This run uses the IHP SG13G2 PDK with a modified .lib file. The gates' delay, capacitance and power values were changed, so the results differ from those of the original IHP SG13G2. The other PDK files (.lef, .gds, wire RC) are unchanged.

**src/rtl/text_writer.sv**
```systemverilog
// Byte-stream front end for the text video memory: prints characters, handles control codes and tracks cursor/attribute.
// Optional full-screen clear sequencer is compiled in when TEXT_WRITER_CLEAR_EN is defined.
module text_writer #(
  parameter int         COLS       = 100,
  parameter int         ROWS       = 37,
  parameter int         XW         = 7,
  parameter int         YW         = 6,
  parameter logic [7:0] ATTR_RESET = 8'h07
) (
  input  logic          clk,
  input  logic          reset,
  input  logic [7:0]    in_data,
  input  logic          in_valid,
  output logic          in_ready,
  output logic          write,
  output logic [XW-1:0] xtextwrite,
  output logic [YW-1:0] ytextwrite,
  output logic [15:0]   value,
  output logic [XW-1:0] cursor_x,
  output logic [YW-1:0] cursor_y,
  output logic          busy
);

  localparam logic [XW-1:0] X_LAST = XW'(COLS - 1);
  localparam logic [YW-1:0] Y_LAST = YW'(ROWS - 1);
  localparam logic [XW-1:0] X_ZERO = {XW{1'b0}};
  localparam logic [YW-1:0] Y_ZERO = {YW{1'b0}};

  typedef enum logic [1:0] {
    S_IDLE  = 2'd0,
    S_ESC   = 2'd1,
    S_CLEAR = 2'd2
  } state_t;

  state_t        state_q, state_d;
  logic [7:0]    attr_q, attr_d;
  logic [XW-1:0] cur_x_q, cur_x_d, wr_x_q, wr_x_d;
  logic [YW-1:0] cur_y_q, cur_y_d, wr_y_q, wr_y_d;
  logic [15:0]   value_q, value_d;
  logic          write_q, write_d;
  logic          accept_s;
`ifdef TEXT_WRITER_CLEAR_EN
  logic          busy_q, busy_d;
`endif

  assign accept_s = in_valid & in_ready;

`ifdef TEXT_WRITER_CLEAR_EN
  assign in_ready = (state_q != S_CLEAR);
  assign busy     = busy_q;
`else
  assign in_ready = 1'b1;
  assign busy     = 1'b0;
`endif

  assign write      = write_q;
  assign xtextwrite = wr_x_q;
  assign ytextwrite = wr_y_q;
  assign value      = value_q;
  assign cursor_x   = cur_x_q;
  assign cursor_y   = cur_y_q;

  // Next-state decode: byte interpretation, cursor motion and clear sequencing
  always_comb begin
    state_d = state_q;
    attr_d  = attr_q;
    cur_x_d = cur_x_q;
    cur_y_d = cur_y_q;
    wr_x_d  = wr_x_q;
    wr_y_d  = wr_y_q;
    value_d = value_q;
    write_d = 1'b0;
`ifdef TEXT_WRITER_CLEAR_EN
    busy_d  = busy_q;
`endif
    case (state_q)
      S_IDLE: begin
        if (accept_s) begin
          if (in_data == 8'h1B) begin
            state_d = S_ESC;
          end else if (in_data >= 8'h20) begin
            write_d = 1'b1;
            wr_x_d  = cur_x_q;
            wr_y_d  = cur_y_q;
            value_d = {attr_q, in_data};
            if (cur_x_q == X_LAST) begin
              cur_x_d = X_ZERO;
              cur_y_d = (cur_y_q == Y_LAST) ? Y_ZERO : cur_y_q + 1'b1;
            end else begin
              cur_x_d = cur_x_q + 1'b1;
            end
          end else begin
            case (in_data)
              8'h0D: cur_x_d = X_ZERO;
              8'h0A: cur_y_d = (cur_y_q == Y_LAST) ? Y_ZERO : cur_y_q + 1'b1;
              8'h08: begin
                if (cur_x_q != X_ZERO) begin
                  cur_x_d = cur_x_q - 1'b1;
                end else if (cur_y_q != Y_ZERO) begin
                  cur_x_d = X_LAST;
                  cur_y_d = cur_y_q - 1'b1;
                end else begin
                  cur_x_d = cur_x_q;
                end
              end
              8'h0C: begin
`ifdef TEXT_WRITER_CLEAR_EN
                // First blank cell goes out on the same edge that enters CLEAR
                state_d = S_CLEAR;
                busy_d  = 1'b1;
                write_d = 1'b1;
                wr_x_d  = X_ZERO;
                wr_y_d  = Y_ZERO;
                value_d = {attr_q, 8'h20};
`else
                cur_x_d = X_ZERO;
                cur_y_d = Y_ZERO;
`endif
              end
              default: cur_x_d = cur_x_q;
            endcase
          end
        end else begin
          state_d = S_IDLE;
        end
      end
      S_ESC: begin
        if (accept_s) begin
          attr_d  = in_data;
          state_d = S_IDLE;
        end else begin
          state_d = S_ESC;
        end
      end
`ifdef TEXT_WRITER_CLEAR_EN
      S_CLEAR: begin
        if ((wr_x_q == X_LAST) && (wr_y_q == Y_LAST)) begin
          state_d = S_IDLE;
          busy_d  = 1'b0;
          cur_x_d = X_ZERO;
          cur_y_d = Y_ZERO;
        end else begin
          write_d = 1'b1;
          value_d = {attr_q, 8'h20};
          if (wr_x_q == X_LAST) begin
            wr_x_d = X_ZERO;
            wr_y_d = wr_y_q + 1'b1;
          end else begin
            wr_x_d = wr_x_q + 1'b1;
          end
        end
      end
`endif
      default: state_d = S_IDLE;
    endcase
  end

  // State, cursor, attribute and write-port registers
  always_ff @(posedge clk or posedge reset) begin
    if (reset) begin
      state_q <= S_IDLE;
      attr_q  <= ATTR_RESET;
      cur_x_q <= X_ZERO;
      cur_y_q <= Y_ZERO;
      wr_x_q  <= X_ZERO;
      wr_y_q  <= Y_ZERO;
      value_q <= 16'h0000;
      write_q <= 1'b0;
`ifdef TEXT_WRITER_CLEAR_EN
      busy_q  <= 1'b0;
`endif
    end else begin
      state_q <= state_d;
      attr_q  <= attr_d;
      cur_x_q <= cur_x_d;
      cur_y_q <= cur_y_d;
      wr_x_q  <= wr_x_d;
      wr_y_q  <= wr_y_d;
      value_q <= value_d;
      write_q <= write_d;
`ifdef TEXT_WRITER_CLEAR_EN
      busy_q  <= busy_d;
`endif
    end
  end

endmodule

```
**config.mk**
```make
export PLATFORM = ihp-sg13g2
export DESIGN_NAME = text_writer
export DESIGN_NICKNAME = d
export VERILOG_FILES = /design/src/rtl/text_writer.sv
export SDC_FILE = /design/constraint.sdc
export NUM_CORES = 1
export LEC_CHECK = 0
export BUFFER_PORTS_ARGS = -buffer_cell sg13g2_buf_2
export CELL_PAD_IN_SITES_DETAIL_PLACEMENT = 0
export CELL_PAD_IN_SITES_GLOBAL_PLACEMENT = 1
export CORE_MARGIN = 22
export CORE_UTILIZATION = 48
export CTS_BUF_LIST = sg13g2_buf_16
export DETAILED_ROUTE_END_ITERATION = 10
export LIB_FILES = /design/modified/sg13g2_stdcell_typ_1p20V_25C.lib
export PLACE_DENSITY = 0.93
export SYNTH_ARGS = -nofsm -noshare
export SYNTH_HDL_FRONTEND = slang
export SYNTH_SLANG_ARGS = --single-unit
```
**constraint.sdc**
```tcl
create_clock -name clk -period 1.6 [get_ports clk]
set_input_delay 0.16 -clock clk [delete_from_list [all_inputs] [get_ports clk]]
set_output_delay 0.16 -clock clk [all_outputs]
set_load 0.005 [all_outputs]
```
**ihp-sg13g2_excerpts/config.mk**
```make
# Excerpt of ihp-sg13g2/config.mk
# A value set with ?= is a default, which the design's own settings replace.
export DONT_USE_CELLS += \
sg13g2_lgcp_1 \
sg13g2_sighold \
sg13g2_slgcp_1 \
sg13g2_dfrbp_2
export CORE_MARGIN ?= 17.5
export PLACE_DENSITY ?= 0.65
export MIN_ROUTING_LAYER    ?= Metal2
export MAX_ROUTING_LAYER    ?= Metal5
```
**ihp-sg13g2_excerpts/tech.lef**
```lef
# Excerpt of ihp-sg13g2/lef/sg13g2_tech.lef
LAYER Metal1
  TYPE ROUTING ;
  DIRECTION HORIZONTAL ;
  PITCH 0.42 ;
  WIDTH 0.16 ;
END Metal1
LAYER Metal2
  TYPE ROUTING ;
  DIRECTION VERTICAL ;
  PITCH 0.48 ;
  WIDTH 0.20 ;
END Metal2
LAYER Metal3
  TYPE ROUTING ;
  DIRECTION HORIZONTAL ;
  PITCH 0.42 ;
  WIDTH 0.20 ;
END Metal3
LAYER Metal4
  TYPE ROUTING ;
  DIRECTION VERTICAL ;
  PITCH 0.48 ;
  WIDTH 0.20 ;
END Metal4
LAYER Metal5
  TYPE ROUTING ;
  DIRECTION HORIZONTAL ;
  PITCH 0.42 ;
  WIDTH 0.20 ;
END Metal5
# Excerpt of ihp-sg13g2/lef/sg13g2_stdcell.lef
SITE CoreSite
  CLASS CORE ;
  SIZE 0.48 BY 3.78 ;
END CoreSite
```
**ihp-sg13g2_excerpts/setRC.tcl**
```tcl
# Excerpt of ihp-sg13g2/setRC.tcl
# Resistance in kohm and capacitance in pF, per um of wire. Final timing uses extracted values instead.
set_layer_rc -layer Metal2 -resistance 2.53519E-03 -capacitance 1.69121E-04
set_layer_rc -layer Metal3 -resistance 1.54329E-03 -capacitance 1.82832E-04
set_layer_rc -layer Metal4 -resistance 6.31424E-04 -capacitance 1.66454E-04
set_layer_rc -layer Metal5 -resistance 6.84051E-04 -capacitance 8.57431E-05
set_wire_rc -signal -resistance 2.07259E-03 -capacitance 1.73072E-04
set_wire_rc -clock -resistance 2.48603E-03 -capacitance 1.44812E-04
```
**ihp-sg13g2_excerpts/modified/cells.lib**
```liberty
/* Modified .lib (not the original IHP SG13G2 values) */
/* Excerpt of the modified library that the flow read. It holds, for a selection of cell families,
   the type with the most instances after synthesis of the first run. Some cells of the worst setup
   path after layout of the first run are included. Delay tables are given for some arcs of that
   path, cut to the rows and columns near its slews and loads. Of an arc's conditions, only those
   that set its delay on the path are kept. Further tables are examples, with their first few index
   points only. Other cells, attributes and tables are omitted. */
/* /design/modified/sg13g2_stdcell_typ_1p20V_25C.lib (modified) */
library (sg13g2_stdcell_typ_1p20V_25C) {
  delay_model : table_lookup;
  capacitive_load_unit (1,pf);
  leakage_power_unit : "1pW";
  time_unit : "1ns";
  voltage_unit : "1V";
  nom_voltage : 1.2;
  power_lut_template (POWER_7x7ds1) {
    variable_1 : input_transition_time;
    variable_2 : total_output_net_capacitance;
  }
  lu_table_template (TIMING_DELAY_7x7ds1) {
    variable_1 : input_net_transition;
    variable_2 : total_output_net_capacitance;
  }
  power_lut_template (passive_POWER_7x1ds1) {
    variable_1 : input_transition_time;
  }
  cell (sg13g2_a21oi_1) {
    area : 9.072;
    cell_leakage_power : 91.5816;
    pin (Y) {
      direction : "output";
      function : "!((A1*A2)+B1)";
      max_capacitance : 0.3;
    }
    pin (A1) {
      direction : "input";
      capacitance : 0.00352629;
      rise_capacitance : 0.00349353;
      fall_capacitance : 0.00355905;
    }
    pin (A2) {
      direction : "input";
      capacitance : 0.0035679;
      rise_capacitance : 0.00362211;
      fall_capacitance : 0.0035137;
    }
    pin (B1) {
      direction : "input";
      capacitance : 0.0033676;
      rise_capacitance : 0.0034501;
      fall_capacitance : 0.00328511;
    }
  }
  cell (sg13g2_a21oi_2) {
    area : 14.5152;
    pin (Y) {
      direction : "output";
      function : "!((A1*A2)+B1)";
      max_capacitance : 0.6;
      timing () {
        related_pin : "B1";
        timing_sense : negative_unate;
        timing_type : combinational;
        when : "(A1 * !A2)";
        cell_rise (TIMING_DELAY_7x7ds1) {
          index_1 ("0.0966, 0.174");
          index_2 ("0.001, 0.0468");
          values ( \
            "0.0653938, 0.21031", \
            "0.0803572, 0.243872" \
          );
        }
      }
    }
    pin (A1) {
      direction : "input";
      capacitance : 0.00680126;
      rise_capacitance : 0.00673699;
      fall_capacitance : 0.00686551;
    }
    pin (A2) {
      direction : "input";
      capacitance : 0.00711393;
      rise_capacitance : 0.00722049;
      fall_capacitance : 0.00700736;
    }
    pin (B1) {
      direction : "input";
      capacitance : 0.00659893;
      rise_capacitance : 0.00676453;
      fall_capacitance : 0.00643332;
    }
  }
  cell (sg13g2_and3_1) {
    area : 12.7008;
    cell_leakage_power : 104.13;
    pin (X) {
      direction : "output";
      function : "(A*B*C)";
      max_capacitance : 0.3;
      timing () {
        related_pin : "A";
        timing_sense : positive_unate;
        timing_type : combinational;
        cell_rise (TIMING_DELAY_7x7ds1) {
          index_1 ("0.0186, 0.0966, 0.174");
          index_2 ("0.001, 0.0234, 0.039");
          values ( \
            "0.0737183, 0.135717, 0.171766", \
            "0.099794, 0.162211, 0.198497", \
            "0.118776, 0.182452, 0.218755" \
          );
        }
      }
    }
    pin (A) {
      direction : "input";
      capacitance : 0.00202858;
      rise_capacitance : 0.00202288;
      fall_capacitance : 0.00203426;
    }
    pin (B) {
      direction : "input";
      capacitance : 0.00201153;
      rise_capacitance : 0.00204522;
      fall_capacitance : 0.00197783;
    }
    pin (C) {
      direction : "input";
      capacitance : 0.00201798;
      rise_capacitance : 0.00206129;
      fall_capacitance : 0.00197468;
    }
  }
  cell (sg13g2_buf_1) {
    area : 7.2576;
    cell_leakage_power : 132.38;
    pin (X) {
      direction : "output";
      function : "A";
      max_capacitance : 0.3;
      timing () {
        related_pin : "A";
        timing_sense : positive_unate;
        timing_type : combinational;
        cell_rise (TIMING_DELAY_7x7ds1) {
          index_1 ("0.0186, 0.0966, 0.174");
          index_2 ("0.001, 0.0234");
          values ( \
            "0.0283295, 0.0657295", \
            "0.0472954, 0.08506", \
            "0.0591592, 0.097344" \
          );
        }
      }
    }
    pin (A) {
      direction : "input";
      capacitance : 0.00258026;
      rise_capacitance : 0.00261371;
      fall_capacitance : 0.00254682;
    }
  }
  cell (sg13g2_dfrbpq_1) {
    area : 48.9888;
    cell_leakage_power : 536.042;
    pin (Q) {
      direction : "output";
      function : "IQ";
      max_capacitance : 0.3;
      timing () {
        related_pin : "CLK";
        timing_sense : non_unate;
        timing_type : rising_edge;
        cell_fall (TIMING_DELAY_7x7ds1) {
          index_1 ("0.0186, 0.0966, 0.174");
          index_2 ("0.001, 0.0234, 0.039, 0.0648");
          values ( \
            "0.0956567, 0.129653, 0.151113, 0.186533", \
            "0.118974, 0.153049, 0.174594, 0.209995", \
            "0.13465, 0.168706, 0.190228, 0.225617" \
          );
        }
      }
    }
    pin (CLK) {
      direction : "input";
      capacitance : 0.00213265;
      rise_capacitance : 0.0022864;
      fall_capacitance : 0.00195328;
      internal_power () {
        rise_power (passive_POWER_7x1ds1) {
          index_1 ("0.0186, 0.0966, 0.174");
          values ( \
            "0.0171225, 0.0165238, 0.0165647" \
          );
        }
      }
    }
    pin (D) {
      direction : "input";
      capacitance : 0.00109311;
      rise_capacitance : 0.00108534;
      fall_capacitance : 0.00110088;
    }
    pin (RESET_B) {
      direction : "input";
      capacitance : 0.00391673;
      rise_capacitance : 0.00392437;
      fall_capacitance : 0.00391035;
    }
    ff (IQ,IQN) {
      clear : "RESET_B'";
      clocked_on : "CLK";
      next_state : "D";
    }
  }
  cell (sg13g2_inv_1) {
    area : 5.4432;
    cell_leakage_power : 80.6441;
    pin (Y) {
      direction : "output";
      function : "!(A)";
      max_capacitance : 0.3;
      timing () {
        related_pin : "A";
        timing_sense : negative_unate;
        timing_type : combinational;
        cell_rise (TIMING_DELAY_7x7ds1) {
          index_1 ("0.0186, 0.0966, 0.174");
          index_2 ("0.001, 0.0234, 0.039");
          values ( \
            "0.0203591, 0.0840479, 0.126856", \
            "0.0394351, 0.126105, 0.170619", \
            "0.0489647, 0.15942, 0.209125" \
          );
        }
      }
    }
    pin (A) {
      direction : "input";
      capacitance : 0.00237998;
      rise_capacitance : 0.00242294;
      fall_capacitance : 0.00233704;
    }
  }
  cell (sg13g2_mux2_1) {
    area : 18.144;
    cell_leakage_power : 325.167;
    pin (X) {
      direction : "output";
      function : "(!S*A0)+(S*A1)";
      max_capacitance : 0.3;
      timing () {
        related_pin : "A0";
        timing_sense : positive_unate;
        timing_type : combinational;
        cell_rise (TIMING_DELAY_7x7ds1) {
          index_1 ("0.0186, 0.0966");
          index_2 ("0.001, 0.0234");
          values ( \
            "0.0505456, 0.0957274", \
            "0.0732667, 0.118661" \
          );
        }
      }
      internal_power () {
        related_pin : "S";
        rise_power (POWER_7x7ds1) {
          index_1 ("0.0186, 0.0966, 0.174");
          index_2 ("0.001, 0.0234, 0.039");
          values ( \
            "0.0117998, 0.0122946, 0.0123303", \
            "0.0116811, 0.0121507, 0.0122267", \
            "0.0116405, 0.0120181, 0.0120982" \
          );
        }
      }
    }
    pin (A0) {
      direction : "input";
      capacitance : 0.0030308;
      rise_capacitance : 0.00307708;
      fall_capacitance : 0.00298451;
    }
    pin (A1) {
      direction : "input";
      capacitance : 0.00314422;
      rise_capacitance : 0.00319032;
      fall_capacitance : 0.00309813;
    }
    pin (S) {
      direction : "input";
      capacitance : 0.00550484;
      rise_capacitance : 0.00555528;
      fall_capacitance : 0.00545439;
    }
  }
  cell (sg13g2_nand2_1) {
    area : 7.2576;
    cell_leakage_power : 59.3093;
    pin (Y) {
      direction : "output";
      function : "!(A*B)";
      max_capacitance : 0.3;
    }
    pin (A) {
      direction : "input";
      capacitance : 0.00317452;
      rise_capacitance : 0.0032204;
      fall_capacitance : 0.00312864;
    }
    pin (B) {
      direction : "input";
      capacitance : 0.00327593;
      rise_capacitance : 0.00340563;
      fall_capacitance : 0.00314622;
    }
  }
  cell (sg13g2_nand2_2) {
    area : 10.8864;
    pin (Y) {
      direction : "output";
      function : "!(A*B)";
      max_capacitance : 0.6;
      timing () {
        related_pin : "B";
        timing_sense : negative_unate;
        timing_type : combinational;
        cell_fall (TIMING_DELAY_7x7ds1) {
          index_1 ("0.174, 0.3294, 0.6408");
          index_2 ("0.001, 0.0468");
          values ( \
            "0.0650682, 0.185567", \
            "0.0804427, 0.233221", \
            "0.100417, 0.307722" \
          );
        }
      }
    }
    pin (A) {
      direction : "input";
      capacitance : 0.00615078;
      rise_capacitance : 0.00625264;
      fall_capacitance : 0.00604893;
    }
    pin (B) {
      direction : "input";
      capacitance : 0.00628444;
      rise_capacitance : 0.00654754;
      fall_capacitance : 0.00602135;
    }
  }
  cell (sg13g2_nor3_1) {
    area : 9.072;
    cell_leakage_power : 88.4282;
    pin (Y) {
      direction : "output";
      function : "!(A+B+C)";
      max_capacitance : 0.3;
      timing () {
        related_pin : "A";
        timing_sense : negative_unate;
        timing_type : combinational;
        cell_rise (TIMING_DELAY_7x7ds1) {
          index_1 ("0.0186, 0.0966");
          index_2 ("0.001, 0.0234");
          values ( \
            "0.052969, 0.190165", \
            "0.0706146, 0.209059" \
          );
        }
      }
    }
    pin (A) {
      direction : "input";
      capacitance : 0.00264966;
      rise_capacitance : 0.00261371;
      fall_capacitance : 0.0026856;
    }
    pin (B) {
      direction : "input";
      capacitance : 0.00265959;
      rise_capacitance : 0.00265113;
      fall_capacitance : 0.00266805;
    }
    pin (C) {
      direction : "input";
      capacitance : 0.00255091;
      rise_capacitance : 0.00261904;
      fall_capacitance : 0.00248278;
    }
  }
  cell (sg13g2_o21ai_1) {
    area : 9.072;
    cell_leakage_power : 140.57;
    pin (Y) {
      direction : "output";
      function : "!((A1+A2)*B1)";
      max_capacitance : 0.3;
      timing () {
        related_pin : "A2";
        timing_sense : negative_unate;
        timing_type : combinational;
        cell_rise (TIMING_DELAY_7x7ds1) {
          index_1 ("0.0186, 0.0966, 0.174");
          index_2 ("0.001, 0.0234, 0.039");
          values ( \
            "0.0356751, 0.131982, 0.197479", \
            "0.0536174, 0.153715, 0.219427", \
            "0.0662106, 0.174945, 0.240924" \
          );
        }
      }
      internal_power () {
        related_pin : "B1";
        rise_power (POWER_7x7ds1) {
          index_1 ("0.0186, 0.0966, 0.174");
          index_2 ("0.001, 0.0234");
          values ( \
            "0.00252016, 0.0032844", \
            "0.00229194, 0.00293317", \
            "0.00251259, 0.00271791" \
          );
        }
      }
    }
    pin (A1) {
      direction : "input";
      capacitance : 0.00316926;
      rise_capacitance : 0.00325633;
      fall_capacitance : 0.00308218;
    }
    pin (A2) {
      direction : "input";
      capacitance : 0.00314016;
      rise_capacitance : 0.00331589;
      fall_capacitance : 0.00296444;
    }
    pin (B1) {
      direction : "input";
      capacitance : 0.00301705;
      rise_capacitance : 0.00310164;
      fall_capacitance : 0.00293246;
    }
  }
  cell (sg13g2_or4_1) {
    area : 14.5152;
    cell_leakage_power : 162.583;
    pin (X) {
      direction : "output";
      function : "(A+B+C+D)";
      max_capacitance : 0.3;
      timing () {
        related_pin : "B";
        timing_sense : positive_unate;
        timing_type : combinational;
        cell_fall (TIMING_DELAY_7x7ds1) {
          index_1 ("0.0186, 0.0966, 0.174");
          index_2 ("0.001, 0.0234");
          values ( \
            "0.166819, 0.246797", \
            "0.191223, 0.271346", \
            "0.209444, 0.290128" \
          );
        }
      }
    }
    pin (A) {
      direction : "input";
      capacitance : 0.00225143;
      rise_capacitance : 0.00226289;
      fall_capacitance : 0.00223997;
    }
    pin (B) {
      direction : "input";
      capacitance : 0.00217252;
      rise_capacitance : 0.00220306;
      fall_capacitance : 0.00214199;
    }
    pin (C) {
      direction : "input";
      capacitance : 0.00214402;
      rise_capacitance : 0.00218837;
      fall_capacitance : 0.00209968;
    }
    pin (D) {
      direction : "input";
      capacitance : 0.00207259;
      rise_capacitance : 0.00216332;
      fall_capacitance : 0.00198187;
    }
  }
  cell (sg13g2_tiehi) {
    area : 7.2576;
    cell_leakage_power : 55.1628;
    pin (L_HI) {
      direction : "output";
      function : "1";
    }
  }
}
```
Results with the modified .lib:
* The excerpt's cells in the synthesized netlist of the first run
** Instances and area
- dfrbpq_1 :: number 52, area of all instances 2547.4 um^2
- o21ai_1 :: number 41, area of all instances 372.0 um^2
- nand2_1 :: number 30, area of all instances 217.7 um^2
- mux2_1 :: number 23, area of all instances 417.3 um^2
- inv_1 :: number 12, area of all instances 65.3 um^2
- a21oi_1 :: number 11, area of all instances 99.8 um^2
- buf_1 :: number 10, area of all instances 72.6 um^2
- nor3_1 :: number 9, area of all instances 81.6 um^2
- or4_1 :: number 3, area of all instances 43.5 um^2
- and3_1 :: number 3, area of all instances 38.1 um^2
- a21oi_2 :: number 2, area of all instances 29.0 um^2
- nand2_2 :: number 1, area of all instances 10.9 um^2
- tiehi :: number 1, area of all instances 7.3 um^2
- types not in the excerpt (19) :: number 70, area of all instances 743.6 um^2
- all cells :: number 268, area of all instances 4746.2 um^2

* Worst setup path after layout of the first run, arc by arc
Extracted parasitics: loads include the wires, and delays are computed at the effective capacitance, not at the whole load.
** Launch
- Path kind :: register to register
- Launch clock arrival :: 0.0910 ns
** Arc by arc
- dfrbpq_1 :: pins CLK->Q, edge in and out rise->fall, wire delay to the input 0.0000 ns, slew at the input 0.0118 ns, fanout 6, load 0.0255 pF, arc delay 0.1302 ns, arrival at the output 0.2212 ns
- or4_1 :: pins B->X, edge in and out fall->fall, wire delay to the input 0.0004 ns, slew at the input 0.0520 ns, fanout 5, load 0.0180 pF, arc delay 0.2378 ns, arrival at the output 0.4595 ns
- or4_1 :: pins D->X, edge in and out fall->fall, wire delay to the input 0.0002 ns, slew at the input 0.0849 ns, fanout 4, load 0.0179 pF, arc delay 0.2100 ns, arrival at the output 0.6697 ns
- o21ai_1 :: pins A2->Y, edge in and out fall->rise, wire delay to the input 0.0001 ns, slew at the input 0.0846 ns, fanout 5, load 0.0275 pF, arc delay 0.1675 ns, arrival at the output 0.8373 ns
- nand2_2 :: pins B->Y, edge in and out rise->fall, wire delay to the input 0.0005 ns, slew at the input 0.1802 ns, fanout 5, load 0.0293 pF, arc delay 0.1406 ns, arrival at the output 0.9784 ns
- a21oi_2 :: pins B1->Y, edge in and out fall->rise, wire delay to the input 0.0003 ns, slew at the input 0.1054 ns, fanout 1, load 0.0036 pF, arc delay 0.0755 ns, arrival at the output 1.0542 ns
- mux2_1 :: pins A0->X, edge in and out rise->rise, wire delay to the input 0.0000 ns, slew at the input 0.0548 ns, fanout 1, load 0.0024 pF, arc delay 0.0639 ns, arrival at the output 1.1181 ns
** At the end point
- Data arrival time :: 1.1181 ns
- Required time :: 1.6163 ns
- Setup slack :: 0.4982 ns

Results with the modified .lib:
==> results.json, run 1 <==
{
  "synth_ff_type": "dfrbpq_1",
  "cts_resized": 0,
  "maxSlewHeadroom_pct": 89.3,
  "crit_path_max_fanout": 6,
  "multi_input_area_um2": 2050,
  "cp.required_ns": 1.62,
  "cts.sinks": 52,
  "grt_pass1_wl_mm": 14.7,
  "finish.utilization_pct": 59.3,
  "fillers": 514,
  "end_kind": "register",
  "fin_nets": 361,
  "finalCriticalPeriod_ns": 1.10,
  "rsz0062_at_grt": "no",
  "hold_path_class": "primary input to register",
  "cts_buffer_depth": 2,
  "clk_pin_slew_ns": 0.01,
  "regArea_um2": 2550,
  "core_um2": 9770,
  "place_congestion": 0.500,
  "start_util_pct": 48.6,
  "vias_per_cell": 6.38,
  "wl_per_cell_um": 27.0,
  "rows": 26,
  "ys_warn_count": 1,
  "nWellTaps": 0,
  "slew_viol_final": 0,
  "cts_setup_buffers": 0,
  "power_density_nw_per_um2": 980,
  "drt_iter0_markers": 125,
  "syn_area_per_cell_um2": 17.7,
  "holdWs_ns": 0.164,
  "p_leak_nw": 283,
  "setup_violations": 0,
  "antenna_found_initial": 0,
  "ioPinCount": 56,
  "drc": 0,
  "max_slew.worst_pin.slew_ns": 0.269,
  "synth_seq_cells": 52,
  "io_buffers": 53,
  "die_x_um": 143,
  "fin_area_um2": 5790,
  "ctsHoldBuffers": 0,
  "clk_latency_ns": 0.09,
  "yosysSeqAreaShare_pct": 53.7,
  "crit_arrival_ns": 1.12,
  "syn_nets": 279,
  "status": "finished, final reports clean",
  "htree_levels": 3,
  "min_path_cells": 2,
  "routed_wl_mm": 9.52,
  "fp.dieArea_um2": 20600,
  "cap_violations": 0,
  "drv_fanout": 0,
  "drive_gt1_share_pct": 19.3,
  "antenna_cells": 0,
  "die_h_um": 143,
  "hold_violations": 0,
  "vias": 2245,
  "clock_skew_ns": 0.00479,
  "setup_tns_ns": 0,
  "synth_area_um2": 4750,
  "syn_inst": 268,
  "syn_to_final_growth_pct": 21.9,
  "postPlaceCellArea_um2": 5360,
  "grt_usage_pct": 6.48,
  "dpl.hpwl_mm": 7.58,
  "postRouteAntennaNets": 0,
  "grt_max_degree": 9,
  "grt_overflow": 0,
  "worstRegToRegCells": 6,
  "start_kind": "register",
  "yosysUniqueCellTypes": 32,
  "critPathKind": "register to register",
  "ir_drop_v": 0.0100,
  "grt_pass1_vias": 2262,
  "dr.pass1.iters": 4,
  "fmax_mhz": 908,
  "cts_made_buffers": 9,
  "finalCritPeriodShare_pct": 68.9,
  "cts-root-buf": "buf_16",
  "tritoncts": "done"
}
synth_stat cells, types with 3 or more instances:
cell type	n	share of area, %
nand3_1	14	2.7
nand4_1	5	1.1
o21ai_1	41	7.8
a21oi_1	11	2.1
nor3_1	9	1.7
buf_1	10	1.5
nand2_1	30	4.6
or4_1	3	0.92
a22oi_1	8	1.8
nand2b_1	8	1.5
nor2_1	8	1.2
or2_1	3	0.57
and2_1	3	0.57
mux2_1	23	8.8
and3_1	3	0.80
nor2b_1	4	0.76
nor4_1	3	0.69
inv_1	12	1.4
dfrbpq_1	52	54
cells by family (layout without fill, tap and decap cells):
| group | count (synthesis) | count (layout) | share of synthesized area [%] |
|---|---|---|---|
| and+or+nand+nor | 102 | 102 | 19.9 |
| buffers and inverters | 22 | 106 | 2.91 |
| DFF | 52 | 52 | 53.7 |
| muxes | 25 | 25 | 10.0 |
| AOI/OAI and AO/OA | 65 | 65 | 13.2 |
| other | 2 | 2 | 0.306 |
per-layer routing:
layer / vias to the layer above / global-route usage [%] / wire, um
Metal3: 50 / 9.88 / 4050
Metal1: 1167 / - / -
Metal4: 0 / 0.0934 / 289
Metal2: 1028 / 16.8 / 5180
Metal5: - / 0 / 0
through the flow:
stage          total power (W)  std cells  worst slack, ns
2_1_floorplan          0.00393        268            0.626
3_5_place_dp           0.00433        339            0.485
3_3_place_gp           0.00431        339            0.493
6_report               0.00567        352            0.498
5_1_grt                0.00584        352            0.408
4_1_cts                0.00571        352            0.502
sequential cells by signal, summed over array words and instances, names as in the netlist:
register,count
attr_q,8
ytextwrite,6
cursor_y,6
xtextwrite,7
value,16
state_q,1
cursor_x,7
write,1
placed cells by master (no fill, tap or decap), types with 4 or more instances in the layout:
master	count
buf_2	53
dfrbpq_1	52
o21ai_1	41
nand2_1	30
buf_1	28
mux2_1	23
inv_1	16
nand3_1	14
a21oi_1	11
nor3_1	9
buf_16	9
nor2_1	8
nand2b_1	8
a22oi_1	8
nand4_1	5
nor2b_1	4
report_power, final:
part / internal [W] / switching [W] / total [W]
Combinational: 0.000446 / 0.000346 / 0.000792
Clock: 0.00101 / 0.000351 / 0.00136
Sequential: 0.00338 / 0.000136 / 0.00352
path summary, 6_finish.rpt:
kind	from	to	slack, ns
setup / recovery	cursor_x[0]$_DFFE_PP0P_	cursor_y[3]$_DFFE_PP0P_	0.50
hold / removal	in_data[0]	attr_q[0]$_DFFE_PP1P_	0.16
setup reg to reg	cursor_x[0]$_DFFE_PP0P_	cursor_y[3]$_DFFE_PP0P_	0.50
hold reg to reg	attr_q[1]$_DFFE_PP1P_	value[9]$_DFFE_PP0P_	0.17
max in group asynchronous	reset	xtextwrite[5]$_DFFE_PP0P_	0.97
min in group asynchronous	reset	ytextwrite[4]$_DFFE_PP0P_	0.31
worst max-delay path, stage by stage (launching register included):
cell,delay (ns)
dfrbpq_1,0.13
or4_1,0.24
or4_1,0.21
o21ai_1,0.17
nand2_2,0.14
a21oi_2,0.08
mux2_1,0.06
final cells by class:
class | count | area share (%)
repair buffers | 81 | 11.8
clock inverters | 4 | 0.376
inverters | 12 | 1.13
flip-flops and latches | 52 | 44.0
multi-input cells | 192 | 35.4
clock buffers | 9 | 7.05
tie cells | 2 | 0.251
Power figures use the tool's default switching activity.
==> inputs of run 2 (changes only) <==
--- a/config.mk
+++ b/config.mk
@@ -5,15 +5,16 @@
 export SDC_FILE = /design/constraint.sdc
 export NUM_CORES = 1
 export LEC_CHECK = 0
+export ABC_AREA = 1
 export BUFFER_PORTS_ARGS = -buffer_cell sg13g2_buf_2
 export CELL_PAD_IN_SITES_DETAIL_PLACEMENT = 0
 export CELL_PAD_IN_SITES_GLOBAL_PLACEMENT = 1
 export CORE_MARGIN = 22
-export CORE_UTILIZATION = 48
+export CORE_UTILIZATION = 39
 export CTS_BUF_LIST = sg13g2_buf_16
 export DETAILED_ROUTE_END_ITERATION = 10
 export LIB_FILES = /design/modified/sg13g2_stdcell_typ_1p20V_25C.lib
-export PLACE_DENSITY = 0.93
+export PLACE_DENSITY = 0.84
 export SYNTH_ARGS = -nofsm -noshare
 export SYNTH_HDL_FRONTEND = slang
 export SYNTH_SLANG_ARGS = --single-unit
==> constraint.sdc (replaced) <==
create_clock -name clk -period 0.9 [get_ports clk]
set_input_delay 0.09 -clock clk [delete_from_list [all_inputs] [get_ports clk]]
set_output_delay 0.09 -clock clk [all_outputs]
set_load 0.005 [all_outputs]
Results with the modified .lib:
==> run 2 against run 1 <==
  * Worst setup slack got worse by 0.42 ns
  * Critical path type unchanged
  * Largest cell class unchanged
  * Via count increased by 2.4%
  * Flip-flop and latch count stayed put
  * Sequential power up 99%
  * Sequential share of layout area shrank 1.2 points
  * Non-clock buffer count rose by 12
  * Die area increased by 17%
  * Fmax rose by 34%
  * Synthesized cell count up 22%
  * Clock skew is 0.0023 ns lower
  * Design area is 2.7% higher
  * Routed wire length fell by 2.2%
==> results.json, run 2 <==
{
  "max_slew.worst_pin.slew_ns": 0.164,
  "grt_max_degree": 9,
  "place_congestion": 0.503,
  "power_density_nw_per_um2": 2000,
  "netlist_top_cells_count": "nor2_1 (69), dfrbpq_1 (52), inv_1 (36), o21ai_1 (35), nand2_1 (31)",
  "drc": 0,
  "crit_path_top_delay_cell": "dfrbpq_1",
  "largest_reg_flops": 16,
  "vias_per_cell": 5.46,
  "layout_common_cells": "nor2_1 (69), buf_2 (58), dfrbpq_1 (52)",
  "r2r-start": "cursor_x[0]$_DFFE_PP0P_",
  "setup_tns_ns": 0,
  "die_x_um": 155,
  "power_frac_comb_pct": 20.6,
  "grt_usage_pct": 5.35,
  "fp.dieArea_um2": 24100,
  "regArea_um2": 2550,
  "critPathLaunch": "cursor_x[0]$_DFFE_PP0P_",
  "die_h_um": 155,
  "cts_buffer_depth": 2,
  "synth_seq_cells": 52,
  "cp_top_family": "simple AND/OR/NAND/NOR gates",
  "synth_area_um2": 4830,
  "holdWs_ns": 0.111,
  "ir_drop_v": 0.0180,
  "status": "finished, final reports clean",
  "postRouteAntennaNets": 0,
  "io_buffers": 53,
  "swShare_pct": 18.1,
  "htree_levels": 3,
  "cts.sinks": 52,
  "crit_path_max_fanout": 5,
  "dpl.hpwl_mm": 7.41,
  "rows": 29,
  "cts-root-buf": "buf_16",
  "antenna_found_initial": 0,
  "ioPinCount": 56,
  "nWellTaps": 0,
  "hold_path_class": "primary input to register",
  "wl_per_cell_um": 22.1,
  "ff2ff_setup_slack_ns": 0.08,
  "worstRegToRegCells": 9,
  "vias": 2298,
  "start_kind": "register",
  "finalCritPeriodShare_pct": 91.6,
  "yosysSeqAreaShare_pct": 52.7,
  "cp.required_ns": 0.92,
  "p_clk_share_pct": 20.5,
  "clock_skew_ns": 0.00245,
  "critPathKind": "register to register",
  "fin_nets": 430,
  "grt_pass1_wl_mm": 14.7,
  "fillers": 721,
  "power_frac_seq_pct": 59.0,
  "start_util_pct": 39.8,
  "power_w": 0.0119,
  "syn_to_final_growth_pct": 23.0,
  "syn_nets": 338,
  "crit_arrival_ns": 0.84,
  "cap_violations": 0,
  "worstHoldStart": "in_data[0]",
  "synth_largest_area_cell": "dfrbpq_1",
  "timing.rr.end": "cursor_y[0]$_DFFE_PP0P_",
  "hold_violations": 0,
  "yosysMostFrequentCell": "nor2_1",
  "drv_fanout": 0,
  "finalCriticalPeriod_ns": 0.825,
  "min_path_cells": 2,
  "fmax_mhz": 1210,
  "dr.pass1.iters": 4,
  "cts_made_buffers": 9,
  "rsz0062_at_grt": "no",
  "synth_area_leaders": "dfrbpq_1 (53%), nor2_1 (10%), o21ai_1 (6.6%)",
  "hold_path_end": "attr_q[0]$_DFFE_PP1P_",
  "p_int_w": 0.00973,
  "setup_violations": 0,
  "yosysUniqueCellTypes": 23,
  "end_kind": "register",
  "drt_iter0_markers": 116,
  "core_um2": 12200,
  "path_depth": 9,
  "ys_warn_count": 1,
  "layout_commonest_cell": "nor2_1",
  "cp_common_cell": "nand2_2",
  "grt_pass1_vias": 2387,
  "cp.buffers_inverters": 0,
  "path_cells": "nor2_2 > nand2_2 > nor3_2 > nand2_2 > nand2_2 > nand2_1 > nor2_2 > nor2_1 > nor2_1",
  "multi_input_area_um2": 1940,
  "max_stage_delay_ns": 0.13,
  "drive_gt1_share_pct": 21.4,
  "maxSlewHeadroom_pct": 93.4,
  "p_leak_nw": 411,
  "syn_area_per_cell_um2": 14.8,
  "synth_ff_type": "dfrbpq_1",
  "synth_top_cell_area_share_pct": 52.7,
  "tritoncts": "done",
  "p_switching_w": 0.00215,
  "grt_overflow": 0,
  "ctsHoldBuffers": 0,
  "clk_pin_slew_ns": 0.01,
  "clk_latency_ns": 0.09,
  "syn_inst": 327,
  "antenna_cells": 0,
  "finalWorstSetupSlack_ns": 0.0754,
  "preCtsSetupSlack_ns": 0.0453,
  "routed_wl_mm": 9.31,
  "slew_viol_final": 0
}
[run 2: cell types whose count changed in the layout (fill, tap and decap cells not counted), moves of 8 or more]
cell | before | now
nor2_1 | 8 | 69
inv_1 | 16 | 40
mux2_1 | 23 | 3
a21oi_1 | 11 | 28
nor2b_1 | 4 | 15
nand3_1 | 14 | 5
a22oi_1 | 8 | 0
nand2b_1 | 8 | 0
nor2_2 | 0 | 8
[run 2: worst register-to-register path, delay by kind of cell, from the launching register on]
kind             cells  stage delay, ns
and+or+nand+nor      9            0.62
DFF                  1            0.13
[run 2: per-stage QoR]
| step | util [%] | cells | cell area, um^2 |
|---|---|---|---|
| 2_1_floorplan | - | 327 | 4830 |
| 3_3_place_gp | 44.8 | 401 | 5450 |
| 3_5_place_dp | 44.8 | 401 | 5450 |
| 4_1_cts | 48.4 | 414 | 5880 |
| 5_1_grt | 48.9 | 421 | 5940 |
| 6_report | 48.9 | 421 | 5940 |
[run 2: how the worst max path moves through the flow]
stage / to / slack, ns
floorplan: attr_q[0]$_DFFE_PP1P_ / 0.04
global placement: cursor_y[4]$_DFFE_PP0P_ / 0.06
detailed placement: cursor_y[0]$_DFFE_PP0P_ / 0.05
CTS: cursor_y[0]$_DFFE_PP0P_ / 0.04
global route: cursor_y[0]$_DFFE_PP0P_ / 0.008
finish: cursor_y[0]$_DFFE_PP0P_ / 0.08
[run 2: final cells by class]
class / count / share of cell area [%]
Sequential cell: 52 / 42.9
Inverter: 39 / 3.72
Clock buffer: 9 / 6.87
Tie cell: 2 / 0.244
Multi-Input combinational cell: 222 / 32.7
Clock inverter: 4 / 0.366
Timing Repair Buffer: 93 / 13.2
[run 2: timing repair]
action                     CTS  global route
resized for setup            0             1
setup buffers                0             7
setup endpoints to repair    0             6
[run 2: power by group through the flow]
stage	combinational, W	sequential, W	clock (W)
after global placement	0.00239	0.00701	0
after CTS	0.00244	0.00702	0.00247
after floorplan	0.00133	0.00698	0
after global routing	0.00274	0.00710	0.00254
after detailed placement	0.00242	0.00703	0
final	0.00244	0.00700	0.00243
[run 2: routing by layer]
metal / global-route usage, % / share of wire [%] / vias to the layer above / wire length, um
Metal1: - / - / 1261 / -
Metal5: 0 / 0 / - / 0
Metal3: 8.80 / 47 / 14 / 4370
Metal4: 0 / 0.30 / 0 / 28
Metal2: 13.1 / 53 / 1023 / 4910
[run 2: cells by family after synthesis]
group | count (synthesis) | synth area share, %
mux | 4 | 1.54
flops | 52 | 52.7
simple gates | 151 | 25.6
compound gates | 63 | 11.8
other cells | 2 | 0.300
xor+xnor | 4 | 1.20
buf+inv | 51 | 6.79
==> inputs of run 3 (changes only) <==
--- a/config.mk
+++ b/config.mk
@@ -10,11 +10,12 @@
 export CELL_PAD_IN_SITES_DETAIL_PLACEMENT = 0
 export CELL_PAD_IN_SITES_GLOBAL_PLACEMENT = 1
 export CORE_MARGIN = 22
-export CORE_UTILIZATION = 39
+export CORE_UTILIZATION = 43
 export CTS_BUF_LIST = sg13g2_buf_16
 export DETAILED_ROUTE_END_ITERATION = 10
+export GPL_TIMING_DRIVEN = 0
 export LIB_FILES = /design/modified/sg13g2_stdcell_typ_1p20V_25C.lib
-export PLACE_DENSITY = 0.84
+export PLACE_DENSITY = 0.87
 export SYNTH_ARGS = -nofsm -noshare
 export SYNTH_HDL_FRONTEND = slang
 export SYNTH_SLANG_ARGS = --single-unit
==> constraint.sdc (replaced) <==
create_clock -name clk -period 0.92 [get_ports clk]
set_input_delay 0.092 -clock clk [delete_from_list [all_inputs] [get_ports clk]]
set_output_delay 0.092 -clock clk [all_outputs]
set_load 0.005 [all_outputs]
Results with the modified .lib:
==> run 3 against run 2 <==
  * Clock skew down 0.0010 ns
  * Via count up 2.6%
  * Global-route usage up 1.2 points
  * Critical path depth up 1
  * Worst setup slack better by 0.0011 ns
  * Utilization up 6.5 points
  * Die area down 6.7%
  * Sequential power down 2%
  * Clock power about the same
  * Critical path type unchanged
  * Critical endpoint is now cursor_x[3]$_DFFE_PP0P_
==> results.json, run 3 (same netlist as run 2, synthesis figures left out) <==
{
  "die_h_um": 150,
  "grt_pass1_vias": 2454,
  "clk_latency_ns": 0.09,
  "grt_pass1_wl_mm": 16.0,
  "cts_buffer_depth": 2,
  "routed_wl_mm": 10.3,
  "largest_reg_flops": 16,
  "fmax_mhz": 1190,
  "antenna_cells": 0,
  "dr.pass1.iters": 4,
  "fp.dieArea_um2": 22500,
  "cts.sinks": 52,
  "hold_path_class": "primary input to register",
  "p_leak_nw": 323,
  "fin_cells": 420,
  "r2r-start": "cursor_x[0]$_DFFE_PP0P_",
  "power_density_nw_per_um2": 1950,
  "postRouteAntennaNets": 0,
  "holdWs_ns": 0.106,
  "max_slew.worst_pin.slew_ns": 0.164,
  "tritoncts": "done",
  "finish.utilization_pct": 55.4,
  "grt_max_degree": 9,
  "place_inst": 396,
  "drc": 0,
  "ir_drop_v": 0.0141,
  "hold_violations": 0,
  "syn_to_final_growth_pct": 23.5,
  "grt_usage_pct": 6.59,
  "core_um2": 10800,
  "clock_skew_ns": 0.00142,
  "die_x_um": 150,
  "cp.required_ns": 0.94,
  "finalCriticalPeriod_ns": 0.843,
  "vias": 2357,
  "end_kind": "register",
  "preCtsSetupSlack_ns": -0.132,
  "layout_common_cells": "nor2_1 (69), buf_2 (55), dfrbpq_1 (52)",
  "fin_nets": 429,
  "io_buffers": 53,
  "critPathLaunch": "cursor_x[0]$_DFFE_PP0P_",
  "wl_per_cell_um": 24.6,
  "cts_made_buffers": 9,
  "maxSlewHeadroom_pct": 93.5,
  "place_congestion": 0.493,
  "cap_violations": 0,
  "slew_viol_final": 0,
  "grt_overflow": 0,
  "crit_arrival_ns": 0.86,
  "drt_iter0_markers": 121,
  "antenna_found_initial": 0,
  "start_kind": "register",
  "status": "finished, final reports clean",
  "critPathKind": "register to register",
  "dpl.hpwl_mm": 8.11,
  "finalWorstSetupSlack_ns": 0.0766,
  "rows": 27,
  "ff2ff_setup_slack_ns": 0.08,
  "clk_pin_slew_ns": 0.01,
  "setup_tns_ns": 0,
  "vias_per_cell": 5.61,
  "start_util_pct": 44.8,
  "layout_commonest_cell": "nor2_1",
  "crit_path_max_fanout": 8,
  "cts-root-buf": "buf_16",
  "nWellTaps": 0,
  "drive_gt1_share_pct": 21.9,
  "worstHoldStart": "in_data[0]",
  "htree_levels": 3,
  "setup_violations": 0,
  "ioPinCount": 56,
  "finalCritPeriodShare_pct": 91.7,
  "drv_fanout": 0
}
run 3: cell types whose count changed in the layout (fill, tap and decap cells not counted), sizes merged:
| cell | previous run | this run |
|---|---|---|
| buf | 102 | 101 |
run 3: worst max-delay path, stage by stage, from the launching register on:
cell      delay [ns]
dfrbpq_1        0.13
nor2_2          0.06
nand2_2         0.08
nor3_2          0.10
nand2_2         0.08
o21ai_1         0.10
nor2_1          0.05
buf_4           0.04
buf_2           0.06
nand2_1         0.04
o21ai_1         0.03
run 3: cell type report:
cell class | instances | area (um^2)
fill | 639 | 4810
multi-input combinational | 222 | 1960
sequential | 52 | 2550
buffer | 12 | 111
timing repair buffer | 80 | 688
inverter | 39 | 221
clock inverter | 4 | 21.8
tie | 2 | 14.5
clock buffer | 9 | 408
run 3: worst paths after layout:
check / cells past startpoint / to
hold reg to reg: 1 / value[8]$_DFFE_PP0P_
hold / removal: 2 / attr_q[0]$_DFFE_PP1P_
max in group asynchronous: 6 / xtextwrite[6]$_DFFE_PP0P_
setup reg to reg: 10 / cursor_x[3]$_DFFE_PP0P_
min in group asynchronous: 3 / xtextwrite[0]$_DFFE_PP0P_
setup / recovery: 10 / cursor_x[3]$_DFFE_PP0P_
run 3: metrics by stage:
stage | instance area (um^2) | power [W]
global route | 5970 | 0.0121
CTS | 5870 | 0.0117
detailed placement | 5430 | 0.00923
global placement | 5310 | 0.00912
floorplan | 4830 | 0.00814
finish | 5970 | 0.0116
run 3: routing by layer:
layer	vias up	wire, um	GRT usage (%)
Metal5	-	0	0
Metal4	0	180	0
Metal3	26	4630	10.3
Metal2	1072	5540	16.9
Metal1	1259	-	-
run 3: power by group:
group,internal [W],switching (W)
registers,0.00649,0.000401
clock network,0.00176,0.000636
logic,0.00125,0.00109
run 3: timing repair:
action | 4_1_cts | 5_1_grt
setup buffers | 1 | 10
pin swaps | 1 | 8
hold buffers | 0 | 0
gates resized for setup | 1 | 5
endpoints found under the setup margin | 5 | 11
